<file path="src/rtl/attack_pkg.sv">
// Shared encodings for the attack sequencer: phase codes, attack-type
// one-hot indices, 17-bit hitbox vectors and the knockback table.
package attack_pkg;

   typedef enum logic [1:0] {
      PH_IDLE     = 2'd0,
      PH_STARTUP  = 2'd1,
      PH_ACTIVE   = 2'd2,
      PH_RECOVERY = 2'd3
   } phase_t;

   localparam int NUM_TYPES = 10;

   // One-hot positions; attack[idx+1] on the output word
   localparam int T_SMASHU = 0;
   localparam int T_SMASHD = 1;
   localparam int T_SMASHL = 2;
   localparam int T_SMASHR = 3;
   localparam int T_JAB    = 4;
   localparam int T_SPECU  = 5;
   localparam int T_SPECD  = 6;
   localparam int T_SPECL  = 7;
   localparam int T_SPECR  = 8;
   localparam int T_SPECN  = 9;

   typedef logic [NUM_TYPES-1:0] atype_t;

   typedef struct packed {
      logic [16:0] x;
      logic [16:0] y;
   } vec17_t;

   // Subtraction that floors at zero instead of wrapping
   function automatic logic [16:0] satSub(
      input logic [16:0] a,
      input logic [16:0] b
   );
      return (a < b) ? 17'd0 : a - b;
   endfunction

   function automatic logic [31:0] knockbackOf(
      input atype_t t,
      input logic   faceRight
   );
      logic [31:0] kb;
      kb = 32'h0;
      unique case (1'b1)
         t[T_SMASHU]: kb = 32'h0000_0800;
         t[T_SMASHD]: kb = 32'h0000_F7FE;
         t[T_SMASHL]: kb = 32'hF7FE_00E0;
         t[T_SMASHR]: kb = 32'h0800_00E0;
         t[T_JAB]:    kb = faceRight ? 32'h0200_0100
                                     : 32'hFE00_0100;
         default:     kb = 32'h0;
      endcase
      return kb;
   endfunction

endpackage

</file>
<file path="src/rtl/attack_sequencer_aabb.sv">
// Strict axis-aligned box overlap test on 17-bit coordinates.
// Ports: apos/asize = box A origin/size, bpos/bsize = box B, hit = overlap.
module aabb_overlap
   import attack_pkg::*;
(
   input  vec17_t apos,
   input  vec17_t asize,
   input  vec17_t bpos,
   input  vec17_t bsize,
   output logic   hit
);

   logic [16:0] aRight;
   logic [16:0] bRight;
   logic [16:0] aTop;
   logic [16:0] bTop;

   assign aRight = apos.x + asize.x;
   assign bRight = bpos.x + bsize.x;
   assign aTop   = apos.y + asize.y;
   assign bTop   = bpos.y + bsize.y;

   assign hit = (apos.x < bRight) && (bpos.x < aRight)
             && (apos.y < bTop)   && (bpos.y < aTop);

endmodule

</file>
<file path="src/rtl/attack_sequencer.sv">
// Attack engine: decodes controls into one of ten attacks, runs
// STARTUP/ACTIVE/RECOVERY, builds a directional hitbox, one hit per attack.
// Ports: clock, reset (async, active-low); controls; char1/char2 pos+size;
// attack = {phase, active, type one-hot, hit}; knockback; movement.
module attack_sequencer
   import attack_pkg::*;
#(
   parameter int TIMER_W      = 8,
   parameter int STARTUP_CYC  = 4,
   parameter int ACTIVE_LONG  = 16,
   parameter int ACTIVE_SHORT = 6,
   parameter int RECOVERY_CYC = 8
) (
   input  logic        clock,
   input  logic        reset,
   input  logic [31:0] controls,
   input  logic [31:0] char1pos,
   input  logic [31:0] char1size,
   input  logic [31:0] char2pos,
   input  logic [31:0] char2size,
   output logic [31:0] attack,
   output logic [31:0] knockback,
   output logic [31:0] movement
);

   localparam logic [TIMER_W-1:0] LD_START = TIMER_W'(STARTUP_CYC - 1);
   localparam logic [TIMER_W-1:0] LD_LONG  = TIMER_W'(ACTIVE_LONG - 1);
   localparam logic [TIMER_W-1:0] LD_SHORT = TIMER_W'(ACTIVE_SHORT - 1);
   localparam logic [TIMER_W-1:0] LD_REC   = TIMER_W'(RECOVERY_CYC - 1);

   phase_t             state;
   phase_t             stateNext;
   logic [TIMER_W-1:0] cnt;
   logic [TIMER_W-1:0] cntNext;
   atype_t             typeQ;
   atype_t             typeNext;
   atype_t             reqType;
   logic               faceQ;
   logic               faceNext;
   logic               prevReq;
   logic               anyReq;
   logic               hitQ;
   logic               hitDone;
   logic               overlap;
   logic [31:0]        kbQ;
   logic [1:0]         phase;

   // ---- request decode ----
   logic [2:0] stickX;
   logic [2:0] stickY;
   logic       tiltL, tiltR, tiltU, tiltD;
   logic       btnA, btnB;
   logic       unusedCtl;

   assign stickX = controls[15:13];
   assign stickY = controls[7:5];
   assign tiltL  = (stickX == 3'b000);
   assign tiltR  = (stickX == 3'b111);
   assign tiltU  = (stickY == 3'b111);
   assign tiltD  = (stickY == 3'b000);
   assign btnA   = controls[16];
   assign btnB   = controls[17];

   assign unusedCtl = ^{controls[31:27], controls[25:24],
                        controls[19:18], controls[12:8],
                        controls[4:0]};

   always_comb begin
      reqType = '0;
      if (controls[23])        reqType[T_SMASHL] = 1'b1;
      else if (controls[22])   reqType[T_SMASHR] = 1'b1;
      else if (controls[21])   reqType[T_SMASHU] = 1'b1;
      else if (controls[20])   reqType[T_SMASHD] = 1'b1;
      else if (btnA)           reqType[T_JAB]    = 1'b1;
      else if (btnB && tiltL)  reqType[T_SPECL]  = 1'b1;
      else if (btnB && tiltR)  reqType[T_SPECR]  = 1'b1;
      else if (btnB && tiltU)  reqType[T_SPECU]  = 1'b1;
      else if (btnB && tiltD)  reqType[T_SPECD]  = 1'b1;
      else if (btnB)           reqType[T_SPECN]  = 1'b1;
   end

   assign anyReq = |reqType;

   // ---- phase sequencer ----
   always_comb begin
      stateNext = state;
      cntNext   = cnt;
      typeNext  = typeQ;
      faceNext  = faceQ;
      unique case (state)
         PH_IDLE: begin
            // edge-triggered: a held button must be released first
            if (anyReq && !prevReq) begin
               stateNext = PH_STARTUP;
               cntNext   = LD_START;
               typeNext  = reqType;
               faceNext  = controls[26];
            end
         end
         PH_STARTUP: begin
            if (cnt == '0) begin
               stateNext = PH_ACTIVE;
               cntNext   = typeQ[T_JAB] ? LD_SHORT : LD_LONG;
            end else begin
               cntNext = cnt - 1'b1;
            end
         end
         PH_ACTIVE: begin
            if (cnt == '0) begin
               stateNext = PH_RECOVERY;
               cntNext   = LD_REC;
            end else begin
               cntNext = cnt - 1'b1;
            end
         end
         PH_RECOVERY: begin
            if (cnt == '0) begin
               stateNext = PH_IDLE;
               typeNext  = '0;
            end else begin
               cntNext = cnt - 1'b1;
            end
         end
         default: stateNext = PH_IDLE;
      endcase
   end

   always_ff @(posedge clock or negedge reset) begin
      if (!reset) begin
         state   <= PH_IDLE;
         cnt     <= '0;
         typeQ   <= '0;
         faceQ   <= 1'b0;
         prevReq <= 1'b0;
      end else begin
         state   <= stateNext;
         cnt     <= cntNext;
         typeQ   <= typeNext;
         faceQ   <= faceNext;
         prevReq <= anyReq;
      end
   end

   // ---- hitbox geometry ----
   logic [16:0] x1, y1, w1, h1, hw, hh;
   vec17_t      boxL, boxR, boxU, boxD;
   vec17_t      hbPos, hbSize, c2Pos, c2Size;

   assign x1 = {1'b0, char1pos[31:16]};
   assign y1 = {1'b0, char1pos[15:0]};
   assign w1 = {1'b0, char1size[31:16]};
   assign h1 = {1'b0, char1size[15:0]};
   assign hw = w1 >> 1;
   assign hh = h1 >> 1;

   assign boxL = '{x: satSub(x1, hw),  y: y1 + (hh >> 1)};
   assign boxR = '{x: x1 + w1,         y: y1 + (hh >> 1)};
   assign boxU = '{x: x1 + (hw >> 1),  y: y1 + h1};
   assign boxD = '{x: x1 + (hw >> 1),  y: satSub(y1, hh >> 1)};

   assign hbSize = '{x: hw, y: hh};
   assign c2Pos  = '{x: {1'b0, char2pos[31:16]},
                     y: {1'b0, char2pos[15:0]}};
   assign c2Size = '{x: {1'b0, char2size[31:16]},
                     y: {1'b0, char2size[15:0]}};

   always_comb begin
      hbPos = boxR;
      unique case (1'b1)
         typeQ[T_SMASHL], typeQ[T_SPECL]: hbPos = boxL;
         typeQ[T_SMASHR], typeQ[T_SPECR]: hbPos = boxR;
         typeQ[T_SMASHU], typeQ[T_SPECU]: hbPos = boxU;
         typeQ[T_SMASHD], typeQ[T_SPECD]: hbPos = boxD;
         typeQ[T_JAB], typeQ[T_SPECN]:
            hbPos = faceQ ? boxR : boxL;
         default: hbPos = boxR;
      endcase
   end

   aabb_overlap uOverlap (
      .apos  (hbPos),
      .asize (hbSize),
      .bpos  (c2Pos),
      .bsize (c2Size),
      .hit   (overlap)
   );

   // ---- hit pulse and knockback ----
   always_ff @(posedge clock or negedge reset) begin
      if (!reset) begin
         hitQ    <= 1'b0;
         hitDone <= 1'b0;
         kbQ     <= 32'h0;
      end else begin
         hitQ <= 1'b0;
         if (state == PH_IDLE) begin
            hitDone <= 1'b0;
         end else if (state == PH_ACTIVE && overlap && !hitDone) begin
            hitQ    <= 1'b1;
            hitDone <= 1'b1;
            kbQ     <= knockbackOf(typeQ, faceQ);
         end
      end
   end

   assign phase     = state;
   assign attack    = {18'd0, phase, (state == PH_ACTIVE), typeQ, hitQ};
   assign knockback = kbQ;
   assign movement  = (state == PH_ACTIVE && typeQ[T_SPECU])
                    ? 32'h0000_0010 : 32'h0;

endmodule

</file>
<file path="config.mk">
export PLATFORM = asap7
export DESIGN_NAME = attack_sequencer
export DESIGN_NICKNAME = d
export VERILOG_FILES = /design/src/rtl/attack_pkg.sv /design/src/rtl/attack_sequencer_aabb.sv /design/src/rtl/attack_sequencer.sv
export SDC_FILE = /design/constraint.sdc
export NUM_CORES = 1
export LEC_CHECK = 0
export ABC_CLOCK_PERIOD_IN_PS = 600
export BUFFER_PORTS_ARGS = -buffer_cell BUFx2_ASAP7_75t_R
export CAP_MARGIN = 10
export CORE_MARGIN = 2.5
export CORE_UTILIZATION = 50
export CORNER = BC
export CTS_BUF_LIST = BUFx4_ASAP7_75t_R BUFx8_ASAP7_75t_R
export CTS_CLUSTER_DIAMETER = 15
export DETAILED_ROUTE_END_ITERATION = 8
export HOLD_SLACK_MARGIN = 8.0
export PLACE_DENSITY = 0.76
export SLEW_MARGIN = 20
export SYNTH_ARGS = -nofsm -noshare
export SYNTH_HDL_FRONTEND = slang
export SYNTH_SLANG_ARGS = --single-unit
</file>
<file path="constraint.sdc">
# times in ps, capacitances in fF
create_clock -name clock -period 600 [get_ports clock]
set_clock_uncertainty 10 [all_clocks]
set_input_delay 30 -clock clock [delete_from_list [all_inputs] [get_ports clock]]
set_output_delay 30 -clock clock [all_outputs]
set_load 2 [all_outputs]
</file>
# Word level (Yosys, flattened, before mapping)
# Index checks and enable logic that the tools add are counted.
[totals] reg_bits=56 out_inout_bits=96
[op_classes] add_sub_neg=11 bitwise=1 mux=50 n_eq_ne=10 n_reduce_logical=29 magnitude_cmp=6
[op_table] operator="$pmux 32 s5" count=1
[op_table] operator="$pmux 34 s4" count=1
[op_table] operator="$add 16x16->17" count=4
[op_table] operator="$add 16x14->17" count=2
[op_table] operator="$add 17x15->17" count=2
[op_table] operator="$lt 16x17->1" count=2
[op_table] operator="$lt 17x17->1" count=2
[op_table] operator="$mux 17" count=2
[op_table] operator="$mux 34" count=1
[op_table] operator="$mux 32" count=1
[op_table] operator="$mux 8" count=4
[op_table] operator="$pmux 8 s4" count=1
[op_table] operator="$mux 10" count=2
[op_table] operator="$pmux 10 s2" count=1
[op_table] operator="$mux 1" count=19
[op_table] operator="$mux 2" count=9
[op_table] operator="$mux 6" count=3
[op_table] operator="$sub 16x14->17" count=1
[op_table] operator="$sub 16x15->17" count=1
[op_table] operator="$lt 16x14->1" count=1
[op_table] operator="$lt 16x15->1" count=1
[op_table] operator="$logic_and 1x1->1" count=11
[op_table] operator="$mux 5" count=2
[op_table] operator="$reduce_or 10->1" count=1
[op_table] operator="other kinds (19)" count=32

# Depth between registers and ports, before layout
# Gate-level depths: netlist (run 1).
[logic_depth] ltp_word=15 depth_mapped=27

# Modules after synthesis
# A second synthesis (run 1) with hierarchy kept.
[unflattened] hier_cells=1712 hier_area_um2=199.586
[modules_own_cells] module="attack_sequencer" n_inst=1 area_each_um2=112.004 seq_area_each_um2=12.131 cells_each=969
[modules_own_cells] module="aabb_overlap" n_inst=1 area_each_um2=87.582 seq_area_each_um2=0.000 cells_each=743

# Worst setup path before layout (run 1)
# Ideal clock, no wire load.
[synth_path] path_type="input to register" from="in char1pos[0]" to="reg kbQ[24], in the netlist knockback[24]" setup_slack_ps=1.2 cell_stages=27 setup_ps=14.7 n_path_buf=3 arrival_time_ps=574.1 path_cell_list="BUFx2 NAND2x1 FAx1 INVx1 FAx1 MAJx2 MAJx2 AO221x1 OA21x2 MAJx2 MAJx2 MAJx2 MAJx2 FAx1 INVx1 AO222x2 BUFx2 AO21x1 AO221x1 NAND2x1 XNOR2x2 XNOR2x2 OA211x2 OA21x2 BUFx6f NOR2x2 OA21x2"
[synth_between] elab_chain_len=9 elab_cells_between_ends=15 classes_between="4 x add/sub; 3 x order compare; 3 x mux; 5 x reduce/logical"
[synth_lines] element="start, declared" line_no="attack_sequencer.sv:17" text="input logic [31:0] char1pos,"
[synth_lines] element="$add 16x14->17, or another cell as far along" line_no="attack_sequencer.sv:156, attack_sequencer.sv:157"
[synth_lines] element="$mux 34 or $mux 17 (tied branches)" line_no="attack_sequencer.sv:175, attack_pkg.sv:38"
[synth_lines] element="$pmux 34 s4 *" line_no="attack_sequencer.sv:169" text="unique case (1'b1)"
[synth_lines] element="$add 17x15->17 or $lt 17x17->1 (tied branches)" line_no="attack_sequencer_aabb.sv:20, attack_sequencer_aabb.sv:24"
[synth_lines] element="$lt 16x17->1 or $logic_and 1x1->1 (tied branches)" line_no="attack_sequencer_aabb.sv:24" text="&& (apos.y < bTop) && (bpos.y < aTop);"
[synth_lines] element="$logic_and 1x1->1 *" line_no="attack_sequencer_aabb.sv:24"
[synth_lines] element="$logic_and 1x1->1 * (2 in a row)" line_no="attack_sequencer.sv:198" text="end else if (state == PH_ACTIVE && overlap && !hitDone) begin"
[synth_lines] element="$reduce_and 2->1 (no source line) *"
[synth_lines] element="end signal, assigned" line_no="attack_sequencer.sv:201" text="kbQ <= knockbackOf(typeQ, faceQ);"
[synth_lines] element="end, declared" line_no="attack_sequencer.sv:45" text="logic [31:0] kbQ;"
# Every way passes the cells marked *; elsewhere a longest branch is shown, timed or not.
# A chain may end at the register's enable or synchronous reset.

# Worst setup path after layout (run 1)
[layout_path] from="reg typeQ[2]" to="reg kbQ[8], in the netlist knockback[8]"
[layout_between] elab_chain_len=10 elab_cells_between_ends=15 classes_between="2 x add/sub; 4 x order compare; 2 x mux; 7 x reduce/logical"
[layout_lines] element="start, declared" line_no="attack_sequencer.sv:35" text="atype_t typeQ;"
[layout_lines] element="start signal, assigned" line_no="attack_sequencer.sv:138" text="typeQ <= typeNext;"
[layout_lines] element="$reduce_or 2->1" line_no="attack_sequencer.sv:169"
[layout_lines] element="$pmux 34 s4" line_no="attack_sequencer.sv:169"
[layout_lines] element="$add 17x15->17" line_no="attack_sequencer_aabb.sv:18" text="assign aRight = apos.x + asize.x;"
[layout_lines] element="$lt 16x17->1" line_no="attack_sequencer_aabb.sv:23" text="assign hit = (apos.x < bRight) && (bpos.x < aRight)"
[layout_lines] element="$logic_and 1x1->1" line_no="attack_sequencer_aabb.sv:23"
[layout_lines] element="$logic_and 1x1->1 (2 in a row)" line_no="attack_sequencer_aabb.sv:24"
[layout_lines] element="$logic_and 1x1->1 (2 in a row)" line_no="attack_sequencer.sv:198"
[layout_lines] element="$reduce_and 2->1 (no source line)"
# Several ways; a longest one is shown, not always the timed one.

==> results of run 1 <==
[worst min-delay path by stage]
stage	to	cells after the start
floorplan	cnt[0]	0
global placement	cnt[7]	1
detailed placement	cnt[7]	1
CTS	cnt[3]	2
global route	typeQ[2]	3
finish	typeQ[2]	3
[worst max-delay path, delay by kind of cell (launching register included)]
kind                     cells  cell delay, ps
AO/OA/AOI/OAI               10             241
AND/OR/NAND/NOR              9             190
adder cells (fa/ha/maj)      2              60
flip-flops                   1              45
buffers and inverters        1              23
[cell families (layout without fill, tap and decap cells)]
group                      after synthesis  after routing  share of synthesized area
AOI/OAI and AO/OA                      517            517                     0.3360
xor gates and xnor gates               233            233                     0.1928
adders and majority gates              138            138                     0.1003
buffers and inverters                  321            446                     0.1039
DFF                                     32             32                    0.06239
other                                    2             83                  0.0004499
and+or+nand+nor                        433            433                     0.2042
[registers in the layout, summed over array words and instances (netlist names)]
| signal | count |
|---|---|
| cnt | 8 |
| faceQ | 1 |
| hitDone | 1 |
| hitQ | 1 |
| knockback | 8 |
| phase | 2 |
| prevReq | 1 |
| typeQ | 10 |
[final cells by class]
| class | instances | share of cell area |
|---|---|---|
| Timing Repair Buffer | 294 | 0.1083 |
| Clock buffer | 6 | 0.003231 |
| Multi-Input combinational cell | 1321 | 0.7638 |
| Inverter | 144 | 0.03004 |
| Clock inverter | 2 | 0.0005499 |
| Tie cell | 83 | 0.01712 |
| Tap cell | 144 | 0.01980 |
| Sequential cell | 32 | 0.05719 |
[where the power goes]
part / total, mW / switching [mW] / internal (mW)
Clock: 0.0570 / 0.0285 / 0.0284
Combinational: 1.89 / 0.870 / 1.02
Sequential: 0.129 / 0.0235 / 0.105
[through the flow]
| stage | util | area (sq um) |
|---|---|---|
| detailed placement | 0.5511 | 210.6 |
| global route | 0.5551 | 212.1 |
| global placement | 0.5511 | 210.6 |
| CTS | 0.5549 | 212.0 |
| floorplan | - | 198.0 |
| finish | 0.5551 | 212.1 |
[routing by layer]
metal	routed length, microns	part of all wire
M4	516	0.10
M7	0	0
M2	1726	0.35
M6	0	0
M3	2406	0.49
M5	297	0.060
[cell usage in the layout, fill, tap and decap left out, types with 21 or more instances in the layout]
master | Yosys | layout
DFFASRHQNx1 | 32 | 32
OAI21x1 | 29 | 29
INVx1 | 142 | 142
NAND2x1 | 66 | 66
AND4x1 | 25 | 25
OR3x1 | 44 | 44
AND2x2 | 100 | 100
AO22x1 | 42 | 42
AO221x1 | 43 | 43
NOR2x1 | 35 | 35
AO21x1 | 108 | 108
OA211x2 | 53 | 53
BUFx3 | 13 | 95
TIEHIx1 | 1 | 32
XNOR2x2 | 147 | 147
OR2x2 | 61 | 61
BUFx2 | 153 | 197
OR4x1 | 21 | 21
AND3x1 | 55 | 55
MAJx2 | 119 | 119
OA21x2 | 91 | 91
OA22x2 | 22 | 22
TIELOx1 | 1 | 51
XOR2x2 | 78 | 78
[repair_timing]
item                       4_1_cts  5_1_grt
setup endpoints to repair        0        2
hold buffers                     9        1
hold endpoints to repair        38        1
==> load_flow_metrics.sql, run 1 <==
INSERT INTO impl_metrics (metric_group, metric, value, unit) VALUES
('synthesis', 'netlist_top_cells_count', 'BUFx2, XNOR2x2, INVx1', ''),
('clock_tree', 'cts_buffer_count', '5', ''),
('synthesis', 'post_synth_num_cell_types', '55', ''),
('grt', 'grt_pass1_wl', '7569', 'microns'),
('grt', 'largest_net_degree_at_the_start_of_global_routing', '33', ''),
('cells_and_area', 'nNetsFinal', '2062', ''),
('synthesis', 'synth_seq_cells', '32', ''),
('clock_tree', 'tritoncts', 'built', ''),
('timing', 'timing_hold_violations_final', '0', ''),
('clock_tree', 'worstSkewPairLatency', '41', 'ps'),
('route', 'postRouteAntennaNets', '0', ''),
('synthesis', 'yosys_warnings', '1', ''),
('grt', 'groute.layer.m2.usage', '0.1997', ''),
('placement', 'port-buffer-count', '187', ''),
('power', 'post-layout-total-power', '2.074', 'mW'),
('timing', 'timing.final.ws_setup', '20.42', 'ps'),
('synthesis', 'synth_largest_type_area_fraction', '0.1213', ''),
('timing', 'final_max_slew_viol_count', '0', ''),
('route', 'dr.pass1.iters', '4', ''),
('synthesis', 'synth_flop_cell', 'DFFASRHQNx1', ''),
('worst_setup_path', 'critical_path_arrival', '607', 'ps'),
('worst_setup_path', 'r2r_slack', '20', 'ps'),
('worst_setup_path', 'timing.critical_path.slowest_stage_cell', 'DFFASRHQNx1', ''),
('cells_and_area', 'drive_above_1_share', '0.5521', ''),
('cells_and_area', 'ff_latch_area', '12.13', 'sq um'),
('run', 'cap_violations', '0', ''),
('synthesis', 'most_numerous_cell_in_the_yosys_netlist', 'BUFx2', ''),
('route', 'remaining_drc_errors', '0', ''),
('timing', 'finalSetupViolCount', '0', ''),
('timing', 'clock.fmax', '1725', 'MHz'),
('clock_tree', 'clk_path_buf_depth', '2', ''),
('floorplanning', 'core_region_area', '382.1', 'sq um'),
('worst_setup_path', 'rr_worst_depth', '22', ''),
('worst_setup_path', 'worst_setup_path_endpoint', 'knockback[8]', ''),
('placement', 'post-dp-hpwl', '4307', 'microns'),
('synthesis', 'synthDominantAreaCellType', 'XNOR2x2', ''),
('clock_tree', 'cts_root_buffer', 'BUFx4', ''),
('cells_and_area', 'fill_cells', '2092', ''),
('clock_tree', 'ctsHtreeMaxLevel', '2', ''),
('power', 'cellLeakagePower', '145.2', 'nW'),
('cells_and_area', 'area_of_the_multi_input_gates', '162.0', 'sq um'),
('placement', 'place_inst', '2008', ''),
('route', 'viasPerCell', '8.014', ''),
('clock_tree', 'cts_repair_resize_count', '0', ''),
('placement', 'place_congestion', '0.5804', ''),
('clock_tree', 'clkSinkCount', '32', ''),
('synthesis', 'synth_area_per_cell', '0.1160', 'sq um'),
('grt', 'grt.busiest_layer', 'M2', ''),
('cells_and_area', 'instances_no_fill', '2026', ''),
('clock_tree', 'postCtsSetupBuffers', '0', ''),
('grt', 'number_of_global_route_vias_before_repair', '14730', ''),
('worst_setup_path', 'critPathLaunchType', 'register', ''),
('outcome', 'outcome', 'complete, no violations', ''),
('floorplanning', 'placement_rows', '72', ''),
('power', 'power_density', '9778', 'nW/um^2'),
('timing', 'layout_min_cycle_time', '579.6', 'ps'),
('synthesis', 'async_set_or_reset_register_ratio_after_synthesis', '1.000', ''),
('worst_setup_path', 'regToRegEndpoint', 'knockback[8]', ''),
('floorplanning', 'die_height', '24.72', 'microns'),
('grt', 'm3_routing_resource_usage_after_global_routing', '0.1921', ''),
('worst_setup_path', 'reg2reg_from', 'typeQ[2]', ''),
('timing', 'final.period_utilization', '0.9660', ''),
('floorplanning', 'ios', '258', ''),
('synthesis', 'syn_inst', '1676', ''),
('route', 'dr.first_iter.drc_count', '394', ''),
('worst_hold_path', 'hold_class', 'in -> reg', ''),
('worst_setup_path', 'setup.worst_path.class', 'reg -> reg', ''),
('floorplanning', 'die_w', '24.72', 'microns'),
('timing', 'tightestPinTransition', '111.0', 'ps'),
('synthesis', 'netlist_area', '194.4', 'sq um'),
('synthesis', 'synth.yosys.seq_area_share', '0.06239', '');
Note: power is estimated with default switching activity, not from simulation.
==> inputs of run 2 (changes only) <==
--- a/config.mk
+++ b/config.mk
@@ -6,7 +6,7 @@
 export NUM_CORES = 1
 export LEC_CHECK = 0
 export ABC_CLOCK_PERIOD_IN_PS = 600
-export BUFFER_PORTS_ARGS = -buffer_cell BUFx2_ASAP7_75t_R
+export BUFFER_PORTS_ARGS = -buffer_cell BUFx4_ASAP7_75t_R
 export CAP_MARGIN = 10
 export CORE_MARGIN = 2.5
 export CORE_UTILIZATION = 50
==> run 2 against run 1 <==
Power increased by 2.5%. Sequential power about the same. Maximum frequency decreased by 0.81%. Via count decreased by 1.4%. Worst hold slack improved by 1.3 ps. Count of clock-buffer cells in the layout increased by 1. Critical path depth unchanged. Critical endpoint is now knockback[25].
==> load_flow_metrics.sql, run 2 (synthesis gave the netlist of run 1 again) <==
INSERT INTO impl_metrics (metric_group, metric, value, unit) VALUES
('worst_setup_path', 'timing.critical_path.slowest_cell_delay', '45', 'ps'),
('grt', 'grt_usage', '0.09180', ''),
('timing', 'clock.fmax', '1711', 'MHz'),
('cells_and_area', 'area.growth.synth_to_final', '11.61', '%'),
('placement', 'place_congestion', '0.5839', ''),
('cells_and_area', 'ff_latch_area', '12.13', 'sq um'),
('grt', 'largest_net_degree_at_the_start_of_global_routing', '33', ''),
('worst_setup_path', 'critPathLaunchType', 'register', ''),
('grt', 'groute.layer.m2.usage', '0.2015', ''),
('cells_and_area', 'mostFrequentLayoutCell', 'BUFx4', ''),
('worst_setup_path', 'regToRegEndpoint', 'knockback[25]', ''),
('floorplanning', 'core_region_area', '382.1', 'sq um'),
('route', 'routed_wire_length', '4915', 'microns'),
('timing', 'layout_min_cycle_time', '584.3', 'ps'),
('power', 'worst_case_vdd_ir_drop', '0.002306', 'V'),
('worst_setup_path', 'path_cells', 'NAND2x1 -> OR3x1 -> OA21x2 -> NAND2x1 -> AO211x2 -> NAND2x1 -> AO222x2 -> FAx1 -> FAx1 -> AO22x1 -> AO31x2 -> AO21x1 -> AO221x1 -> AO21x2 -> AO222x2 -> AND2x2 -> AND4x1 -> OR4x1 -> OR4x1 -> BUFx3 -> OR4x1 -> OA21x2', ''),
('cells_and_area', 'max_flop_register', 'typeQ', ''),
('route', 'postRouteAntennaNets', '0', ''),
('cells_and_area', 'area_of_the_multi_input_gates', '162.0', 'sq um'),
('worst_setup_path', 'r2r_slack', '16', 'ps'),
('clock_tree', 'ctsHtreeMaxLevel', '2', ''),
('worst_setup_path', 'rr_worst_depth', '22', ''),
('floorplanning', 'placement_rows', '72', ''),
('timing', 'final_max_slew_viol_count', '0', ''),
('placement', 'dpl-instance-area', '215.6', 'sq um'),
('placement', 'port-buffer-count', '187', ''),
('clock_tree', 'cts_buffer_count', '5', ''),
('grt', 'overflow', '0', ''),
('timing', 'timing_hold_violations_final', '0', ''),
('route', 'viasPerCell', '7.938', ''),
('clock_tree', 'cts_root_buffer', 'BUFx4', ''),
('route', 'remaining_drc_errors', '0', ''),
('floorplanning', 'initial_standard_cell_utilization_of_the_core', '0.5088', ''),
('grt', 'grt_pass1_wl', '7503', 'microns'),
('floorplanning', 'dieArea', '611.0', 'sq um'),
('route', 'wl_per_cell', '2.437', 'microns'),
('route', 'dr.first_iter.drc_count', '296', ''),
('placement', 'worst_slack_at_placement', '1.596', 'ps'),
('cells_and_area', 'layout_common_cells', 'BUFx4, XNOR2x2, INVx1, MAJx2, AO21x1', ''),
('worst_setup_path', 'worstPathMaxFanout', '8', ''),
('worst_setup_path', 'end_kind', 'register', ''),
('worst_hold_path', 'min_to', 'typeQ[4]', ''),
('worst_setup_path', 'critical_path_arrival', '611', 'ps'),
('grt', 'm3_routing_resource_usage_after_global_routing', '0.1877', ''),
('cells_and_area', 'fill_cells', '2087', ''),
('grt', 'global_route.usage.m4', '0.01988', ''),
('cells_and_area', 'drive_above_1_share', '0.5499', ''),
('clock_tree', 'cts_repair_resize_count', '0', ''),
('timing', 'tns', '0', 'ps'),
('floorplanning', 'die_height', '24.72', 'microns'),
('timing', 'finalSetupViolCount', '0', ''),
('cells_and_area', 'post-route-util', '0.5679', ''),
('clock_tree', 'tritoncts', 'built', ''),
('grt', 'grt.busiest_layer', 'M2', ''),
('placement', 'post-dp-hpwl', '4285', 'microns'),
('power', 'power_density', '9795', 'nW/um^2'),
('outcome', 'outcome', 'complete, no violations', ''),
('clock_tree', 'worstSkewPairLatency', '41', 'ps'),
('timing', 'timing.slew.headroom', '0.6630', ''),
('route', 'vias', '16010', ''),
('power', 'cellLeakagePower', '151.3', 'nW'),
('grt', 'number_of_global_route_vias_before_repair', '14700', ''),
('run', 'cap_violations', '0', ''),
('worst_hold_path', 'hold_class', 'in -> reg', ''),
('clock_tree', 'clkSinkCount', '32', ''),
('floorplanning', 'ios', '258', ''),
('cells_and_area', 'diodes', '0', ''),
('timing', 'setup_repair_after_global_routing_missed_its_margin', 'false', ''),
('cells_and_area', 'largest_register_ffs', '10', ''),
('worst_hold_path', 'timing.hold.worst.start', 'controls[16]', ''),
('cells_and_area', 'nNetsFinal', '2053', ''),
('timing', 'tightestPinTransition', '107.8', 'ps'),
('worst_setup_path', 'timing.critical_path.slowest_stage_cell', 'DFFASRHQNx1', ''),
('floorplanning', 'die_w', '24.72', 'microns'),
('timing', 'timing.final.ws_setup', '15.71', 'ps'),
('worst_setup_path', 'reg2reg_from', 'typeQ[2]', ''),
('cells_and_area', 'postLayoutCellArea', '217.0', 'sq um'),
('worst_hold_path', 'whs_path_depth', '4', ''),
('clock_tree', 'cts.clk_slew.worst_paths', '16', 'ps'),
('timing', 'final.period_utilization', '0.9738', ''),
('worst_setup_path', 'setup.worst_path.class', 'reg -> reg', ''),
('worst_setup_path', 'cp.required', '627', 'ps'),
('power', 'post-layout-total-power', '2.125', 'mW'),
('route', 'dr.pass1.iters', '4', ''),
('clock_tree', 'clk_path_buf_depth', '2', '');
-- run 2: changes by cell type in the layout (fill, tap and decap cells not counted), moves of 2 or more --
cell   delta
BUFx2   -190
INVx2     -2
BUFx4   +187
BUFx3     -7
-- run 2: worst max path at each step --
stage                       startpoint            end  slack [ps]  cells past startpoint
final                         typeQ[2]  knockback[25]          16                     22
after floorplan            char1pos[0]  knockback[24]           1                     27
after detailed placement  char1pos[22]   knockback[8]           2                     23
after global routing          typeQ[2]   knockback[8]           2                     22
after global placement    char1size[3]  knockback[25]           4                     26
after CTS                     typeQ[9]   knockback[8]          19                     22
-- run 2: report_power, final --
part           leakage, nW  switching (mW)  internal [mW]  total [mW]
sequential            3.55          0.0230          0.105       0.128
combinational          147           0.869           1.06        1.93
clock                0.734          0.0289         0.0357      0.0646
-- run 2: area by class of cell --
cell class                      count  share of cell area
Inverter                          144             0.02936
Clock inverter                      1           0.0003360
Tap cell                          144             0.01935
Tie cell                           83             0.01673
Clock buffer                        7            0.003964
Sequential cell                    32             0.05590
Multi-Input combinational cell   1321              0.7466
Timing Repair Buffer              285              0.1278
-- run 2: what timing repair did --
action	in CTS	in global routing
hold endpoints to repair	38	0
setup buffers	0	0
hold buffers	7	0
-- run 2: stage by stage --
stage          std cells  hold slack (ps)
2_1_floorplan       1757            3.097
3_3_place_gp        2002            27.41
3_5_place_dp        2002            27.21
4_1_cts             2017            9.857
5_1_grt             2017            10.24
6_report            2017            10.76
-- run 2: worst max-delay path: cells and delay by family (launching register included) --
family	cells	cell delay, ps
compound gates	10	241
fa+ha+maj	2	62
buf+inv	1	24
flops	1	45
simple gates	9	191
-- run 2: routing by layer --
layer | vias up | routed length [microns]
M7 | - | 0
M6 | 0 | 0
M5 | 8 | 320
M4 | 182 | 487
M3 | 939 | 2358
M2 | 8661 | 1747
M1 | 6221 | -
==> inputs of run 3 (changes only) <==
--- a/config.mk
+++ b/config.mk
@@ -6,7 +6,6 @@
 export NUM_CORES = 1
 export LEC_CHECK = 0
 export ABC_CLOCK_PERIOD_IN_PS = 600
-export BUFFER_PORTS_ARGS = -buffer_cell BUFx4_ASAP7_75t_R
 export CAP_MARGIN = 10
 export CORE_MARGIN = 2.5
 export CORE_UTILIZATION = 50
@@ -14,8 +13,9 @@
 export CTS_BUF_LIST = BUFx4_ASAP7_75t_R BUFx8_ASAP7_75t_R
 export CTS_CLUSTER_DIAMETER = 15
 export DETAILED_ROUTE_END_ITERATION = 8
+export DONT_BUFFER_PORTS = 1
 export HOLD_SLACK_MARGIN = 8.0
-export PLACE_DENSITY = 0.76
+export PLACE_DENSITY = 0.7
 export SLEW_MARGIN = 20
 export SYNTH_ARGS = -nofsm -noshare
 export SYNTH_HDL_FRONTEND = slang
==> run 3 against run 2 <==
Via count is 4.4% lower. Flip-flop and latch count stayed put. Combinational power fell by 9%. Critical path type unchanged. Worst hold slack got worse by 5.1 ps. Power down 8.1%. Largest power group unchanged. Maximum frequency rose by 0.79%. Critical path depth stayed put.
==> load_flow_metrics.sql, run 3 (synthesis gave the netlist of run 1 again) <==
INSERT INTO impl_metrics (metric_group, metric, value, unit) VALUES
('timing', 'setup_repair_after_global_routing_missed_its_margin', 'false', ''),
('timing', 'layout_min_cycle_time', '579.7', 'ps'),
('cells_and_area', 'diodes', '0', ''),
('clock_tree', 'clkSinkCount', '32', ''),
('worst_setup_path', 'critPathLaunchType', 'register', ''),
('grt', 'number_of_global_route_vias_before_repair', '13530', ''),
('timing', 'finalSetupViolCount', '0', ''),
('worst_setup_path', 'regToRegEndpoint', 'knockback[8]', ''),
('route', 'dr.pass1.iters', '4', ''),
('cells_and_area', 'area.growth.synth_to_final', '-0.4572', '%'),
('worst_setup_path', 'setup.worst_path.class', 'reg -> reg', ''),
('route', 'vias', '15310', ''),
('worst_setup_path', 'path_cells', 'NAND2x1 -> OR3x1 -> OA21x2 -> NAND2x1 -> AO211x2 -> NAND2x1 -> AO222x2 -> FAx1 -> FAx1 -> AO22x1 -> AO31x2 -> AO21x1 -> AO221x1 -> AO21x2 -> AO222x2 -> AND2x2 -> AND4x1 -> OR4x1 -> OR4x1 -> BUFx3 -> OR4x1 -> OA21x2', ''),
('placement', 'dpl-instance-area', '190.8', 'sq um'),
('cells_and_area', 'largest_register_ffs', '10', ''),
('clock_tree', 'tritoncts', 'built', ''),
('floorplanning', 'initial_standard_cell_utilization_of_the_core', '0.5088', ''),
('cells_and_area', 'instances_no_fill', '1785', ''),
('floorplanning', 'ios', '258', ''),
('worst_setup_path', 'path_buf_inv', '1', ''),
('clock_tree', 'cts_root_buffer', 'BUFx4', ''),
('placement', 'worst_slack_at_placement', '6.111', 'ps'),
('cells_and_area', 'postLayoutCellArea', '193.5', 'sq um'),
('timing', 'final.period_utilization', '0.9662', ''),
('timing', 'tightestPinTransition', '133.0', 'ps'),
('cells_and_area', 'layout_common_cells', 'XNOR2x2, INVx1, MAJx2, AO21x1, AND2x2', ''),
('worst_setup_path', 'rr_worst_depth', '22', ''),
('timing', 'clock.fmax', '1725', 'MHz'),
('grt', 'overflow', '0', ''),
('route', 'routed_wire_length', '4808', 'microns'),
('cells_and_area', 'drive_above_1_share', '0.4863', ''),
('floorplanning', 'placement_rows', '72', ''),
('clock_tree', 'cts.clk_slew.worst_paths', '15', 'ps'),
('timing', 'final_max_slew_viol_count', '0', ''),
('worst_setup_path', 'cp.required', '627', 'ps'),
('worst_setup_path', 'r2r_slack', '20', 'ps'),
('worst_hold_path', 'hold_class', 'in -> async', ''),
('run', 'cap_violations', '0', ''),
('timing', 'timing.final.ws_setup', '20.26', 'ps'),
('timing', 'tns', '0', 'ps'),
('worst_setup_path', 'end_kind', 'register', ''),
('worst_setup_path', 'critical_path.top_delay_family', 'compound AO/OA/AOI/OAI gates', ''),
('route', 'dr.first_iter.drc_count', '295', ''),
('clock_tree', 'clk_path_buf_depth', '2', ''),
('grt', 'grt_pass1_wl', '7179', 'microns'),
('worst_setup_path', 'reg2reg_from', 'typeQ[2]', ''),
('cells_and_area', 'mostFrequentLayoutCell', 'XNOR2x2', ''),
('worst_setup_path', 'timing.critical_path.slowest_cell_delay', '45', 'ps'),
('route', 'remaining_drc_errors', '0', ''),
('floorplanning', 'dieArea', '611.0', 'sq um'),
('clock_tree', 'postCtsSetupBuffers', '0', ''),
('outcome', 'outcome', 'complete, no violations', ''),
('worst_setup_path', 'timing.critical_path.slowest_stage_cell', 'DFFASRHQNx1', ''),
('timing', 'timing_hold_violations_final', '0', ''),
('placement', 'port-buffer-count', '0', ''),
('route', 'amount_of_wire_on_m4_after_detailed_routing', '588', 'microns'),
('clock_tree', 'cts_buffer_count', '5', ''),
('route', 'route.layer.m2.wl', '1726', 'microns'),
('floorplanning', 'core_region_area', '382.1', 'sq um'),
('power', 'power_density', '10090', 'nW/um^2'),
('route', 'postRouteAntennaNets', '0', ''),
('clock_tree', 'worstSkewPairLatency', '40', 'ps'),
('placement', 'post-dp-hpwl', '4080', 'microns'),
('clock_tree', 'ctsHtreeMaxLevel', '2', ''),
('timing', 'finalHoldWorstSlack', '5.685', 'ps'),
('timing', 'timing.slew.headroom', '0.5845', ''),
('placement', 'place_congestion', '0.5544', ''),
('worst_setup_path', 'critical_path_arrival', '607', 'ps'),
('route', 'wl_per_cell', '2.694', 'microns'),
('floorplanning', 'die_height', '24.72', 'microns'),
('cells_and_area', 'max_flop_register', 'typeQ', ''),
('clock_tree', 'cts_repair_resize_count', '0', ''),
('cells_and_area', 'nNetsFinal', '1822', ''),
('floorplanning', 'die_w', '24.72', 'microns'),
('worst_setup_path', 'worstPathMaxFanout', '8', ''),
('power', 'worst_case_vdd_ir_drop', '0.002773', 'V'),
('route', 'viasPerCell', '8.576', ''),
('cells_and_area', 'fill_cells', '2074', ''),
('route', 'detailroute.wirelength.m3', '2242', 'microns'),
('grt', 'largest_net_degree_at_the_start_of_global_routing', '33', ''),
('grt', 'grt_usage', '0.08807', ''),
('power', 'cellLeakagePower', '132.9', 'nW'),
('placement', 'place_inst', '1752', '');
-- run 3: through the flow --
step | total power, mW | utilization
3_3_place_gp | 1.868 | 0.4993
5_1_grt | 2.024 | 0.5065
3_5_place_dp | 1.879 | 0.4993
2_1_floorplan | 1.806 | -
4_1_cts | 1.950 | 0.5065
6_report | 1.953 | 0.5065
-- run 3: repair_timing --
item	4_1_cts	5_1_grt
setup endpoints to repair	0	0
hold buffers	26	0
hold endpoints to repair	44	0
-- run 3: where the power goes --
group	internal, mW	switching, mW	total [mW]
Combinational	0.959	0.804	1.76
Clock	0.0348	0.0264	0.0612
Sequential	0.106	0.0230	0.129
Total	1.10	0.853	1.95
-- run 3: area by class of cell --
type,instances,area (sq um),area share
multi-input combinational,1321,162.0,0.8370
timing repair buffer,54,4.345,0.02245
tap,144,4.199,0.02170
tie,83,3.630,0.01876
sequential,32,12.13,0.06268
clock buffer,7,0.8602,0.004445
inverter,144,6.371,0.03292
-- run 3: worst max-delay path by stage --
stage | from | end | slack (ps) | cells after the start
final | typeQ[2] | knockback[8] | 20 | 22
after global routing | typeQ[2] | knockback[25] | 6 | 22
after CTS | typeQ[2] | knockback[8] | 21 | 22
after detailed placement | char1size[3] | knockback[25] | 6 | 24
after global placement | char1size[3] | knockback[25] | 7 | 24
after floorplan | char1pos[0] | knockback[24] | 1 | 27
-- run 3: layer usage --
layer,part of all wire,vias up,track usage
M6,0,0,0
M7,0,-,0
M4,0.12,173,0.03324
M2,0.36,8433,0.1917
M3,0.47,947,0.1769
M5,0.052,0,0.02547
M1,-,5756,-
